<file path="config.mk">
export PLATFORM = ihp-sg13g2
export DESIGN_NAME = fifo_pll_gen2
export DESIGN_NICKNAME = d
export VERILOG_FILES = /design/src/rtl/fifo_pll_pkg.sv /design/src/rtl/fifo_pll_gen2_mem.sv /design/src/rtl/fifo_pll_gen2.sv
export SDC_FILE = /design/constraint.sdc
export NUM_CORES = 1
export LEC_CHECK = 0
export BUFFER_PORTS_ARGS = -buffer_cell sg13g2_buf_2
export CORE_MARGIN = 24
export CORE_UTILIZATION = 30
export DETAILED_ROUTE_END_ITERATION = 8
export PLACE_DENSITY = 0.54
export SYNTH_ARGS = -nofsm -noshare
export SYNTH_HDL_FRONTEND = slang
export SYNTH_SLANG_ARGS = --single-unit
export TNS_END_PERCENT = 30
</file>
<file path="constraint.sdc">
create_clock -name clk -period 1 [get_ports clk]
set_input_delay 0.2 -clock clk [delete_from_list [all_inputs] [get_ports clk]]
set_output_delay 0.2 -clock clk [all_outputs]
set_load 0.03 [all_outputs]
</file>
<file path="src/rtl/fifo_pll_pkg.sv">
// rtl/fifo_pll_pkg.sv - shared defaults and width derivation for the fifo_pll_gen2 block
//
// Purpose : holds the default data width and depth, and the functions that
//           derive pointer and fill-level widths from a depth.
// Ports   : none (package)
package fifo_pll_pkg;

    localparam int DEFAULT_WIDTH = 16;
    localparam int DEFAULT_DEPTH = 8;

    // Pointer width: addresses 0..depth-1. Depth is a power of two, so
    // pointers wrap by natural overflow.
    function automatic int ptr_w(input int depth);
        return $clog2(depth);
    endfunction

    // Fill-level width: one extra bit so that 0..depth fits.
    function automatic int lvl_w(input int depth);
        return $clog2(depth) + 1;
    endfunction

endpackage

</file>
<file path="src/rtl/fifo_pll_gen2_mem.sv">
// rtl/fifo_pll_gen2_mem.sv - FIFO storage array, one write port and one synchronous read port
//
// Purpose : plain register array with no reset. A read and a write to the
//           same address in one cycle return the old contents.
// Ports   : clk      - clock
//           wr_en    - write strobe
//           wr_addr  - write address
//           wr_data  - write data
//           rd_en    - read strobe; rd_data updates only when set
//           rd_addr  - read address
//           rd_data  - registered read data, held when rd_en is low
module fifo_pll_gen2_mem #(
    parameter int WIDTH = 16,
    parameter int DEPTH = 8,
    parameter int AW    = 3
) (
    input  logic             clk,
    input  logic             wr_en,
    input  logic [AW-1:0]    wr_addr,
    input  logic [WIDTH-1:0] wr_data,
    input  logic             rd_en,
    input  logic [AW-1:0]    rd_addr,
    output logic [WIDTH-1:0] rd_data
);

    logic [WIDTH-1:0] mem [DEPTH];

    always_ff @(posedge clk) begin
        if (wr_en) begin
            mem[wr_addr] <= wr_data;
        end
        if (rd_en) begin
            rd_data <= mem[rd_addr];
        end
    end

endmodule

</file>
<file path="src/rtl/fifo_pll_gen2.sv">
// rtl/fifo_pll_gen2.sv - synchronous FIFO with registered read data and level flags
//
// Purpose : single-clock FIFO, no fall-through. An accepted read presents
//           the oldest word on data_out one cycle later with a one-cycle
//           data_valid pulse. Optional sticky overflow/underflow flags are
//           compiled in when FIFO_PLL_GEN2_ERR_EN is defined.
// Ports   : clk, rst            - clock, synchronous active-high reset
//           write_enable/data_in - write request and data
//           read_enable          - read request
//           data_out/data_valid  - registered read data and its strobe
//           fifo_full/fifo_empty/almost_full/almost_empty - level flags
//           fill_level           - occupancy 0..DEPTH
//           err_clear/overflow/underflow - only with FIFO_PLL_GEN2_ERR_EN
module fifo_pll_gen2
    import fifo_pll_pkg::*;
#(
    parameter int WIDTH         = DEFAULT_WIDTH,
    parameter int DEPTH         = DEFAULT_DEPTH,
    parameter int AFULL_THRESH  = DEPTH - 2,
    parameter int AEMPTY_THRESH = 2
) (
    input  logic                    clk,
    input  logic                    rst,
    input  logic                    write_enable,
    input  logic [WIDTH-1:0]        data_in,
    input  logic                    read_enable,
    output logic [WIDTH-1:0]        data_out,
    output logic                    data_valid,
    output logic                    fifo_full,
    output logic                    fifo_empty,
    output logic                    almost_full,
    output logic                    almost_empty,
`ifdef FIFO_PLL_GEN2_ERR_EN
    input  logic                    err_clear,
    output logic                    overflow,
    output logic                    underflow,
`endif
    output logic [lvl_w(DEPTH)-1:0] fill_level
);

    localparam int PTR_W = ptr_w(DEPTH);
    localparam int LVL_W = lvl_w(DEPTH);

    localparam logic [LVL_W-1:0] FULL_LVL   = LVL_W'(DEPTH);
    localparam logic [LVL_W-1:0] AFULL_LVL  = LVL_W'(AFULL_THRESH);
    localparam logic [LVL_W-1:0] AEMPTY_LVL = LVL_W'(AEMPTY_THRESH);

    logic [PTR_W-1:0] wr_ptr;
    logic [PTR_W-1:0] rd_ptr;
    logic [WIDTH-1:0] mem_rdata;
    // The storage has no reset, so after reset data_out is forced to zero
    // until the first accepted read reloads the read register.
    logic             out_clr;
    logic             rd_acc;
    logic             wr_acc;

    assign fifo_full    = (fill_level == FULL_LVL);
    assign fifo_empty   = (fill_level == '0);
    assign almost_full  = (fill_level >= AFULL_LVL);
    assign almost_empty = (fill_level <= AEMPTY_LVL);

    assign rd_acc = read_enable && !fifo_empty;
    assign wr_acc = write_enable && (!fifo_full || rd_acc);

    assign data_out = out_clr ? '0 : mem_rdata;

    fifo_pll_gen2_mem #(
        .WIDTH (WIDTH),
        .DEPTH (DEPTH),
        .AW    (PTR_W)
    ) u_mem (
        .clk     (clk),
        .wr_en   (wr_acc && !rst),
        .wr_addr (wr_ptr),
        .wr_data (data_in),
        .rd_en   (rd_acc && !rst),
        .rd_addr (rd_ptr),
        .rd_data (mem_rdata)
    );

    always_ff @(posedge clk) begin
        if (rst) begin
            wr_ptr     <= '0;
            rd_ptr     <= '0;
            fill_level <= '0;
            data_valid <= 1'b0;
            out_clr    <= 1'b1;
        end else begin
            data_valid <= rd_acc;
            if (rd_acc) begin
                rd_ptr  <= rd_ptr + PTR_W'(1);
                out_clr <= 1'b0;
            end
            if (wr_acc) begin
                wr_ptr <= wr_ptr + PTR_W'(1);
            end
            if (wr_acc && !rd_acc) begin
                fill_level <= fill_level + LVL_W'(1);
            end else if (rd_acc && !wr_acc) begin
                fill_level <= fill_level - LVL_W'(1);
            end
        end
    end

`ifdef FIFO_PLL_GEN2_ERR_EN
    // Sticky error flags; a new error in the clear cycle keeps the flag set.
    always_ff @(posedge clk) begin
        if (rst) begin
            overflow  <= 1'b0;
            underflow <= 1'b0;
        end else begin
            if (write_enable && !wr_acc) begin
                overflow <= 1'b1;
            end else if (err_clear) begin
                overflow <= 1'b0;
            end
            if (read_enable && !rd_acc) begin
                underflow <= 1'b1;
            end else if (err_clear) begin
                underflow <= 1'b0;
            end
        end
    end
`endif

endmodule

</file>
# Word-level counts from Yosys, hierarchy flattened
# Memory sizes are Yosys's and may differ from the RTL's. A register that Yosys moved wholly into a read port is not among the register bits.
# Index checks and enable logic that the tools add are counted.
[word_totals]
reg_bits = 12
latch_bits = 0
ramBits = 128
rom_bits = 0
input_bits = 20
out_inout_bits = 25
n_memories = 1
[classes]
addsub = 4
mul = 0
div = 0
magnitude_cmp = 2
eq_ne = 1
n_shift = 0
n_mux = 5
bitwise = 0
reduce_logical = 14
[memory_table]
columns = ["memory", "words", "word_bits", "read_ports", "rd_clocked_by_memory_dff", "wr", "line", "rtl"]
rows = [
  ["u_mem.mem", 8, 16, 1, 1, 1, "fifo_pll_gen2_mem.sv:26", "logic [WIDTH-1:0] mem [DEPTH];"],
]
[ops]
columns = ["operator", "count"]
rows = [
  ["16-bit 2-to-1 mux", 1],
  ["4-bit 2-to-1 mux", 2],
  ["3-bit by 1-bit adder with 3-bit output (second input constant)", 2],
  ["1-bit logical AND", 6],
  ["1-bit zero test", 5],
  ["4-bit by 1-bit adder with 4-bit output (second input constant)", 1],
  ["4-bit equality test (second input constant)", 1],
  ["4-bit by 3-bit greater-or-equal comparator with 1-bit output (second input constant)", 1],
  ["4-bit by 2-bit <= comparator with 1-bit output (second input constant)", 1],
  ["4-bit zero test", 1],
  ["4-bit by 1-bit subtractor with 4-bit output (second input constant)", 1],
  ["1-bit 2-to-1 mux", 2],
  ["2-bit nonzero test", 1],
  ["1-bit logical OR", 1],
]

# Logic depth before layout (Yosys ltp)
# Gate-level depths: netlist of the first run.
[depth]
depth_word = 9
ltp_mapped = 8
depth_no_buf = 4

# By module
# From an unflattened synthesis of the first run, not the netlist that was laid out.
[unflattened]
cells_unflattened = 530
area_unflattened_um2 = 13989.0
[modules_own_cells]
columns = ["module", "n_inst", "cells_per_inst", "area_each_um2"]
rows = [
  ["fifo_pll_gen2_mem", 1, 427, 12474.0],
  ["fifo_pll_gen2", 1, 103, 1515.0],
]

# Least setup slack after synthesis of the first run
# OpenSTA, ideal clock, no wires.
[synth_path]
path_type = "register to register"
start = "register fill_level[0]"
end = "memory u_mem.mem[2][0]"
arrival_time_ns = 1.102
required_ns = 0.878
slack_ns = -0.224
path_stages_with_launch = 9
path_buffers = 4
synth_period_minus_slack_ns = 1.224
cell_sequence = "dfrbpq_1 nand2b_2 or4_1 buf_8 buf_16 nand4_1 buf_8 buf_16 mux2_1"
[synth_via]
elab_chain_cells = 8
elab_cells_between_ends = 10
cone_classes = "eq/ne: 1; mux: 2; reduce/logical: 7"
[synth_lines]
columns = ["element", "line", "rtl"]
rows = [
  ["start: declaration", "fifo_pll_gen2.sv:38", "output logic [lvl_w(DEPTH)-1:0] fill_level"],
  ["start signal: assignment", "fifo_pll_gen2.sv:98", "fill_level <= fill_level + LVL_W'(1);"],
  ["start signal: assignment", "fifo_pll_gen2.sv:100", "fill_level <= fill_level - LVL_W'(1);"],
  ["4-bit zero test", "fifo_pll_gen2.sv:58", "assign fifo_empty = (fill_level == '0);"],
  ["1-bit zero test", "fifo_pll_gen2.sv:62", "assign rd_acc = read_enable && !fifo_empty;"],
  ["1-bit logical AND", "fifo_pll_gen2.sv:62", ""],
  ["1-bit logical OR (*)", "fifo_pll_gen2.sv:63", "assign wr_acc = write_enable && (!fifo_full || rd_acc);"],
  ["1-bit logical AND (*)", "fifo_pll_gen2.sv:63", ""],
  ["1-bit logical AND (*)", "fifo_pll_gen2.sv:73", ".wr_en (wr_acc && !rst),"],
  ["1-bit 2-to-1 mux (*)", "fifo_pll_gen2_mem.sv:29", "if (wr_en) begin"],
  ["1-bit 2-to-1 mux (not written as such) (*)", "fifo_pll_gen2_mem.sv:30", "mem[wr_addr] <= wr_data;"],
  ["end: declaration", "fifo_pll_gen2_mem.sv:26", ""],
]
# Every way passes the cells marked *; elsewhere a longest branch is shown, timed or not.

# Final worst setup path of the first run
[layout_path]
start = "register fill_level[3]"
end = "output fifo_empty"
[layout_via]
elab_chain_cells = 1
[layout_lines]
columns = ["element", "line", "rtl"]
rows = [
  ["4-bit zero test", "fifo_pll_gen2.sv:58", ""],
  ["end: declaration", "fifo_pll_gen2.sv:30", "output logic fifo_empty,"],
]
# No other way between the ends.

==> metrics.txt, run 1 <==
outcome=finished, violations left; violated checks=max-fanout violations, negative setup slack; critical path data required time=0.80 ns; Switching Share=17.58%; CTS tree=done; routed length per instance=around 26 um; initial antenna violation count=0; Setup Viol. Count Final=171; worst vdd ir=0.01629 V; Layout Nets=957; # IOs=45; synth warn=1; vias in the first global route=between 5000 and 6000; overall power=19.34 mW; internal power=15.94 mW; hold buffers post-CTS=0; Avg Cell Area, Syn=between 20 and 25 sq um; Worst-Margin Slew=approximately 0.22 ns; Iteration-0 DRC Markers=231; Final GP Congestion=0.4886; Synth Instances=624; commonest non-fill, non-tap cell in the layout=tiehi; Worst-Skew Late Latency=0.37 ns; Max Freq=796.5 MHz; power density over the cells=approximately 1100 nW/um^2; Root Buffer=buf_8; clock sink total=156; Critical Path End Type=primary output; area grow syn2layout=31.39%; Seq pwr share=52.5%; clock transition at the registers of the reported paths=0.03 ns; Crit Path Max Fanout=2; setup TNS=-27.16 ns; total number of vias=a little under 5000; CTS HTree Levels=5; gr usage total=4.732%; dpl hpwl=17630 um; clock skew=between 0.005 and 0.006 ns; IO buf count=44; max-slew violations=0; switching power=3.400 mW; Routed WL=around 25000 um; Core ar.=45520 sq um; Final WS setup=-0.2555 ns; Setup crit start kind=flop; DP Worst Slack=-0.3471 ns; worst hold slack=0.08430 ns; Die Y=263.5 um; Hold Path Class=primary input to flop; Comb pwr share=11.8%; vias per cell=5.272; share of cells above drive strength 1=20.32%; largest cells by area after synthesis=dfrbpq_1 (55%), mux2_1 (17%), o21ai_1 (5.5%); Max Cap Viol=0; Crit Path Class=flop to primary output; antenna diode count=0; Residual DRC=0; GRT overflow=0; min Tclk post-route=1.255 ns; most frequent cells in the layout=tiehi (156), dfrbpq_1 (151), mux2_1 (129), o21ai_1 (85), buf_8 (81); LEAKAGE=1848 nW; max-fanout violation count=1; count of final hold-check violations=0; Die Width=263.5 um; Max Root-Sink Buffers=3; largest net degree at the start of global routing=17; Fill cells=2705; Tapcells=0; RSZ-0062 raised after global routing=yes; Rows=56; Num CTS Buffers=slightly below 50; wire length of the first global-routing pass=around 37000 um; Worst EP arrival=1.06 ns; fin crit share=125.5%; die area=69410 sq um; mapped cell area=13930 sq um; Initial Util=a little over 30%; largest area contributor in the netlist=dfrbpq_1; Yosys reg bits=about 160; sequential element share of the synthesized area=54.88%; clock power share=35.8%; Slew HR=91.40%; top-area cell type share of the netlist area=roughly 55%; Initial DRT Pass Iterations=4; antenna-violating nets left=0; synth unique cells=30
-- area by class of cell --
class | count | area, sq um | area share, %
Inverter | 5 | 29.03 | 0.1587
Tie cell | 156 | 1132 | 6.188
Clock buffer | 50 | 1511 | 8.261
Multi-Input combinational cell | 392 | 5280 | 28.86
Timing Repair Buffer | 177 | 2671 | 14.60
Clock inverter | 4 | 21.77 | 0.1190
Sequential cell | 156 | 7651 | 41.82
-- routing by layer --
layer   part of all wire [%]  wire length (um)  track usage [%]
Metal3                    47             11500            8.143
Metal2                    52             12830            11.03
Metal4                  0.93               229          0.03124
Metal5                     0                 0                0
-- path summary, 6_finish.rpt --
check / slack [ns] / end / cells after the start / start
hold reg to reg: 0.28 / u_mem.rd_data[12]$_DFFE_PP_ / 2 / u_mem.rd_data[12]$_DFFE_PP_
setup / recovery: -0.26 / fifo_empty / 5 / fill_level[3]$_SDFFE_PP0P_
hold / removal: 0.08 / u_mem.mem[2][5]$_DFFE_PP_ / 2 / data_in[5]
setup reg to reg: -0.24 / u_mem.mem[7][3]$_DFFE_PP_ / 7 / fill_level[3]$_SDFFE_PP0P_
-- state kept, by name, summed over array words and instances, names as in the netlist --
register	flops
data_valid	1
fill_level	4
out_clr	1
rd_ptr	3
u_mem.mem	128
u_mem.rd_data	16
wr_ptr	3
-- worst max-delay path: stages, from the launching register on --
cell and delay, ns:
dfrbpq_2 0.19, buf_8 0.08, or4_1 0.22, buf_2 0.09, inv_2 0.03, buf_8 0.07
-- cells by family after synthesis --
logic type	count (synthesis)	share of synthesized area, %
compound gates	96	6.384
simple gates	147	9.642
xor+xnor	4	0.4169
buf+inv	75	7.440
other cells	1	0.05212
mux	145	21.19
flops	156	54.88
-- synthesized netlist by cell type (all sizes together) --
master / count
or2: 1
nor2: 7
a221oi: 2
or4: 3
nand4: 5
nor2b: 20
tiehi: 1
inv: 5
a21o: 2
and4: 2
o21ai: 85
nand3b: 2
or3: 1
nand2: 20
mux4: 16
mux2: 129
xor2: 3
xnor2: 1
nand2b: 69
a21oi: 7
nand3: 9
nor3: 6
and2: 2
buf: 70
dfrbpq: 156
-- through the flow --
stage          instances  cell area (sq um)  util, %
2_1_floorplan        779              15050        -
3_3_place_gp         857              15810    34.74
3_5_place_dp         858              15820    34.76
4_1_cts              926              17880    39.28
5_1_grt              940              18300    40.19
6_report             940              18300    40.19
-- power by group through the flow --
| stage | Clock (mW) | Combinational (mW) | Sequential (mW) |
|---|---|---|---|
| floorplan | 0 | 1.58 | 10.1 |
| global placement | 0 | 2.10 | 10.2 |
| detailed placement | 0 | 2.13 | 10.2 |
| CTS | 7.01 | 2.22 | 10.2 |
| global route | 7.28 | 2.51 | 10.2 |
| finish | 6.92 | 2.28 | 10.1 |
-- repair_timing --
action                                 in CTS  in global routing
pin swaps                                  10                  4
setup endpoints to repair                 178                178
setup buffers                              14                 14
gates resized for setup                    58                 33
endpoints found under the hold margin       0                  0
gates cloned                                0                  0
No activity file was read; power rests on OpenSTA's default activity.
==> run 2, diff against run 1 <==
--- a/config.mk
+++ b/config.mk
@@ -7,9 +7,9 @@
 export LEC_CHECK = 0
 export BUFFER_PORTS_ARGS = -buffer_cell sg13g2_buf_2
 export CORE_MARGIN = 24
-export CORE_UTILIZATION = 30
+export CORE_UTILIZATION = 40
 export DETAILED_ROUTE_END_ITERATION = 8
-export PLACE_DENSITY = 0.54
+export PLACE_DENSITY = 0.66
 export SYNTH_ARGS = -nofsm -noshare
 export SYNTH_HDL_FRONTEND = slang
 export SYNTH_SLANG_ARGS = --single-unit
==> run 2 against run 1 <==
- worst hold slack worse by 0.0054 ns
- via count up 0.38%
- clock skew about the same
- utilization up 13 points
- global-route usage up 1.1 points
- sequential share of layout area up 0.56 points
- sequential power about the same
- the flow still finishes with violations (max-fanout violations, negative setup slack)
- total power down 0.35%
- highest routed layer unchanged
- clock power down 0.7%
==> metrics.txt, run 2 (synthesis gave the netlist of run 1 again) <==
max-fanout violation count=1 (unchanged); reg2reg end=u_mem.mem[6][14]$_DFFE_PP_; Hold Path Class=primary input to flop; clock sink total=156 (unchanged); min-delay src=rst; wire length of the first global-routing pass=36590 um (-1.8%); wl on Metal2=12560 um (-2.1%); Layout Nets=932 (-2.6%); share of cells above drive strength 1=20.41% (+0.096 points); worst vdd ir=0.02004 V (+23%); worst-case reg-to-reg path depth=7 (unchanged); Slew HR=91.23% (-0.17 points); antenna-violating nets left=0 (unchanged); CP max-delay cell=or4_1; Reg with most FFs=u_mem.mem; crit path cell chain=buf_8 > or4_1 > buf_1 > inv_2 > buf_8; hold buffers post-CTS=0 (unchanged); Max Cap Viol=0 (unchanged); overall power=19.28 mW (-0.35%); Initial DRT Pass Iterations=4 (unchanged); DR WL Metal3=11150 um (-3.0%); area grow syn2layout=29.69%; Worst-Margin Slew=0.2199 ns (+0.004231 ns); # IOs=45 (unchanged); Die Width=234.6 um (-11%); Residual DRC=0 (unchanged); Tapcells=0 (unchanged); commonest non-fill, non-tap cell in the layout=tiehi; total number of vias=4975 (+0.38%); antenna diode count=0 (unchanged); critical path data required time=0.80 ns (about the same); vias in the first global route=5326 (-0.91%); outcome=finished, violations left; Num CTS Buffers=49 (unchanged); Initial Util=41.21% (+11 points); Iteration-0 DRC Markers=217 (-6.1%); RSZ-0062 raised after global routing=yes; critical path depth=5 (unchanged); Core ar.=33790 sq um (-26%); Worst-Skew Late Latency=0.37 ns (about the same); Rows=48 (-14%); Crit Path Class=flop to primary output; Crit Path Max Fanout=3 (+1); Buf+Inv Stages, Crit Path=4 (unchanged); die area=55030 sq um (-21%); largest registers=u_mem.mem: 128 flops, u_mem.rd_data: 16 flops, fill_level: 4 flops; count of final hold-check violations=0 (unchanged); Setup crit start kind=flop; Root Buffer=buf_8; Final WS setup=-0.2165 ns (+0.03893 ns); routed length per instance=26.22 um (+0.35%); CTS HTree Levels=5 (unchanged); CP dominant cell by count=buf_8; dpl hpwl=17100 um (-3.0%); Critical Path End Type=primary output; DP Worst Slack=-0.3250 ns (+0.02207 ns); FF-to-FF setup slack=-0.21 ns (+0.03 ns); Hold Path Sink=wr_ptr[0]$_SDFFE_PP0P_; Final GP Congestion=0.4989 (+2.1%); violated checks=max-fanout violations, negative setup slack; clock skew=0.005625 ns (-0.0001308 ns); fin crit share=121.7% (-3.9 points); Worst EP arrival=1.02 ns (-0.04 ns); WL Metal4=305 um (+33%); max-slew violations=0 (unchanged); GRT overflow=0 (unchanged); Setup Viol. Count Final=166 (-2.9%); LEAKAGE=1138 nW (-38%); WHS Path Cells=3 (+1); initial antenna violation count=0 (unchanged); power density over the cells=1067 nW/um^2 (+0.95%); Routed WL=24020 um (-2.2%); CP max stage delay=0.21 ns (about the same); most frequent cells in the layout=tiehi (156), dfrbpq_1 (150), mux2_1 (129), o21ai_1 (85), buf_8 (80); min Tclk post-route=1.217 ns (-0.03893 ns); IO buf count=44 (unchanged); CTS tree=done; crit-path leading delay family=buffers and inverters; number of flip-flops in the largest register=128 (unchanged); Max Root-Sink Buffers=3 (unchanged); clock transition at the registers of the reported paths=0.03 ns (about the same); vias per cell=5.431 (+3.0%); Reg2Reg Launch Point=fill_level[0]$_SDFFE_PP0P_; Max Freq=822.0 MHz (+3.2%); gr usage total=5.871% (+1.1 points); largest net degree at the start of global routing=17 (unchanged); Die Y=234.6 um (-11%)
[run 2: cell types whose count changed in the layout (fill, tap and decap cells not counted)]
cell	previous run	this run
buf_8	81	80
nor2b_2	4	8
a21oi_2	2	1
buf_2	53	49
buf_1	54	37
nand2_1	19	20
nand2_2	1	0
nor2b_1	16	12
buf_4	12	11
dfrbpq_1	151	150
a21oi_1	5	6
dfrbpq_2	5	6
buf_16	27	26
[run 2: through the flow]
step / TNS (ns) / instances / utilization (%) / instance area, sq um / hold WS [ns]
2_1_floorplan: -17.26 / 779 / - / 15050 / 0.2605
3_3_place_gp: -25.22 / 848 / 46.45 / 15700 / 0.2702
3_5_place_dp: -26.84 / 848 / 46.45 / 15700 / 0.2745
4_1_cts: -28.60 / 909 / 51.87 / 17530 / 0.05724
5_1_grt: -32.65 / 916 / 53.45 / 18060 / 0.05470
6_report: -24.72 / 916 / 53.45 / 18060 / 0.07894
[run 2: cell type report]
cell class / count / area (sq um)
clock buffers: 51 / 1519
clock inverters: 4 / 21.77
fillers: 1762 / 15730
inverters: 5 / 29.03
multi-input cells: 392 / 5285
flip-flops and latches: 156 / 7653
tie cells: 156 / 1132
repair buffers: 152 / 2420
[run 2: worst register-to-register path: cells and delay by family, from the launching register on]
kind                   cells  stage delay [ns]
and+or+nand+nor            3             0.42
buffers and inverters      3             0.34
DFF                        1             0.18
muxes                      1             0.16
[run 2: how the worst max path moves through the flow]
| stage | end | start |
|---|---|---|
| after global placement | u_mem.mem[0][6]$_DFFE_PP_ | rst |
| after floorplan | u_mem.mem[2][0]$_DFFE_PP_ | fill_level[0]$_SDFFE_PP0P_ |
| final | fifo_empty | fill_level[1]$_SDFFE_PP0P_ |
| after global routing | fifo_empty | fill_level[1]$_SDFFE_PP0P_ |
| after CTS | fifo_empty | fill_level[3]$_SDFFE_PP0P_ |
| after detailed placement | u_mem.mem[0][4]$_DFFE_PP_ | rst |
[run 2: per-layer routing]
metal | global-route usage, % | share of wire (%)
Metal5 | 0 | 0
Metal4 | 0.1192 | 1.3
Metal3 | 10.02 | 46
Metal2 | 13.71 | 52
[run 2: report_power, final]
part | switching (mW) | internal [mW]
combinational | 0.920 | 1.33
sequential | 0.348 | 9.81
clock | 2.10 | 4.77
total | 3.36 | 15.9
[run 2: timing repair]
item | CTS | global route
setup buffers | 6 | 7
resized for setup | 29 | 57
pin swaps | 4 | 4
setup endpoints to repair | 175 | 176
==> run 3, diff against run 2 <==
--- a/config.mk
+++ b/config.mk
@@ -6,10 +6,11 @@
 export NUM_CORES = 1
 export LEC_CHECK = 0
 export BUFFER_PORTS_ARGS = -buffer_cell sg13g2_buf_2
+export CORE_ASPECT_RATIO = 0.75
 export CORE_MARGIN = 24
-export CORE_UTILIZATION = 40
+export CORE_UTILIZATION = 29
 export DETAILED_ROUTE_END_ITERATION = 8
-export PLACE_DENSITY = 0.66
+export PLACE_DENSITY = 0.52
 export SYNTH_ARGS = -nofsm -noshare
 export SYNTH_HDL_FRONTEND = slang
 export SYNTH_SLANG_ARGS = --single-unit
==> run 3 against run 2 <==
- clock skew rose by 0.0014 ns
- the run still ends with max-fanout violations, negative setup slack unresolved
- combinational power about the same
- largest power group unchanged
- total power barely moved
==> metrics.txt, run 3 (synthesis gave the netlist of run 1 again) <==
outcome=finished, violations left; violated checks=max-fanout violations, negative setup slack; fin crit share=125.7% (+4.0 points); min Tclk post-route=1.257 ns (+0.04014 ns); Layout Nets=944 (+1.3%); Reg with most FFs=u_mem.mem; RSZ-0062 raised after global routing=yes; CTS HTree Levels=5 (unchanged); largest registers=u_mem.mem: 128 flops, u_mem.rd_data: 16 flops, fill_level: 4 flops; Root Buffer=buf_8; Fill cells=2840 (+61%); power density over the cells=1068 nW/um^2 (+0.11%); hold buffers post-CTS=0 (unchanged); clock sink total=156 (unchanged); Worst-Margin Slew=0.2181 ns (-0.001804 ns); CP max stage delay=0.19 ns (-0.02 ns); number of flip-flops in the largest register=128 (unchanged); Critical Path End Type=primary output; Layout Cells excl Fill=928 (+1.3%); CTS tree=done; Initial DRT Pass Iterations=4 (unchanged); wl on Metal2=11600 um (-7.7%); Worst EP arrival=1.06 ns (+0.04 ns); share of cells above drive strength 1=20.26% (-0.16 points); Tapcells=0 (unchanged); antenna diode count=0 (unchanged); overall power=19.27 mW (about the same); most frequent cells in the layout=tiehi (156), dfrbpq_1 (151), mux2_1 (129), o21ai_1 (85), buf_8 (76); Final WS setup=-0.2567 ns (-0.04014 ns); Max Freq=795.7 MHz (-3.2%); Core ar.=46850 sq um (+39%); wire length of the first global-routing pass=37030 um (+1.2%); Max Root-Sink Buffers=3 (unchanged); CP max-delay cell=dfrbpq_2; crit-path leading delay family=buffers and inverters; Final GP Congestion=0.4564 (-8.5%); clock skew=0.007069 ns (+0.001444 ns); count of final hold-check violations=0 (unchanged); area of the multi-input gates=5269 sq um (-0.31%); Worst-Skew Late Latency=0.37 ns (about the same); Die Y=237.8 um (+1.4%); Crit Path Max Fanout=3 (unchanged); commonest non-fill, non-tap cell in the layout=tiehi; IO buf count=44 (unchanged); max-fanout violation count=1 (unchanged); critical path data required time=0.80 ns (about the same); Crit Path Class=flop to primary output; largest net degree at the start of global routing=17 (unchanged); Iteration-0 DRC Markers=100 (-54%); Routed WL=24700 um (+2.8%); Max Cap Viol=0 (unchanged); Residual DRC=0 (unchanged); initial antenna violation count=0 (unchanged); vias in the first global route=5336 (+0.19%); DR WL Metal3=13030 um (+17%); gr usage total=4.589% (-1.3 points); antenna-violating nets left=0 (unchanged); area occupied by registers=7651 sq um (about the same); Setup Viol. Count Final=175 (+5.4%); dpl cells=856 (+0.94%); WL Metal4=72 um (-76%); routed length per instance=26.62 um (+1.5%); LEAKAGE=1942 nW (+71%); max-slew violations=0 (unchanged); Rows=49 (+2.1%); worst vdd ir=0.02069 V (+3.2%); crit path cell chain=buf_8 > buf_2 > buf_1 > buf_1 > a21oi_2 > buf_8; total number of vias=4936 (-0.78%); Num CTS Buffers=49 (unchanged); Initial Util=29.72% (-11 points); area grow syn2layout=29.52%; vias per cell=5.319 (-2.1%); Slew HR=91.30% (about the same); Die Width=301.0 um (+28%); # IOs=45 (unchanged); GRT overflow=0 (unchanged); dpl hpwl=18390 um (+7.5%); Hold Path Class=primary input to flop; Setup crit start kind=flop; die area=71580 sq um (+30%); clock transition at the registers of the reported paths=0.03 ns (about the same); Buf+Inv Stages, Crit Path=5 (+1)
## run 3: changes by cell type in the layout (fill, tap and decap cells not counted), moves of 2 or more
cell	change
nand2_1	-2
buf_4	-2
buf_1	+5
nor2b_2	-8
buf_8	-4
nand2_2	+2
buf_2	+14
nor2b_1	+8
## run 3: per-layer routing
metal	part of all wire, %	up-vias	GRT usage (%)
Metal3	53	15	8.994
Metal1	-	2761	-
Metal5	0	-	0
Metal2	47	2160	9.336
Metal4	0.29	0	0
## run 3: per-stage QoR
step	setup slack (ns)	cell area (sq um)	setup TNS (ns)	util, %	hold slack (ns)
global placement	-0.3820	15740	-31.46	33.59	0.2716
floorplan	-0.1712	15050	-17.26	-	0.2605
detailed placement	-0.2989	15740	-28.90	33.59	0.2738
finish	-0.2567	18040	-25.33	38.50	0.07809
global route	-0.3483	18040	-35.41	38.50	0.05013
CTS	-0.2833	17590	-26.55	37.55	0.04998
## run 3: layout make-up
| type | count | share of cell area [%] |
|---|---|---|
| clock inverter | 4 | 0.1207 |
| multi-input combinational | 392 | 29.21 |
| clock buffer | 51 | 8.420 |
| timing repair buffer | 164 | 13.39 |
| sequential | 156 | 42.42 |
| inverter | 5 | 0.1609 |
| tie | 156 | 6.277 |
## run 3: worst paths after layout
kind,from,end,slack [ns],cells past startpoint
max,fill_level[1]$_SDFFE_PP0P_,almost_empty,-0.26,6
min,data_in[15],u_mem.mem[6][15]$_DFFE_PP_,0.08,2
max reg2reg,fill_level[0]$_SDFFE_PP0P_,u_mem.mem[5][13]$_DFFE_PP_,-0.25,8
min reg2reg,u_mem.rd_data[7]$_DFFE_PP_,u_mem.rd_data[7]$_DFFE_PP_,0.27,2
## run 3: power by group
| part | total, mW | switching [mW] | internal, mW |
|---|---|---|---|
| clock network | 6.90 | 2.13 | 4.78 |
| registers | 10.1 | 0.332 | 9.81 |
| logic | 2.23 | 0.938 | 1.29 |
| total | 19.3 | 3.40 | 15.9 |
## run 3: worst register-to-register path, stage by stage (launching register included)
cell	delay (ns)
dfrbpq_2	0.18
nand2b_2	0.10
or4_1	0.25
buf_2	0.12
buf_2	0.08
nand3_1	0.04
buf_4	0.12
buf_16	0.09
mux2_1	0.16
## run 3: timing repair
item	CTS	global route
setup endpoints to repair	175	177
setup buffers	7	10
cloned	0	0
gates resized for setup	38	37
pin swaps	6	6
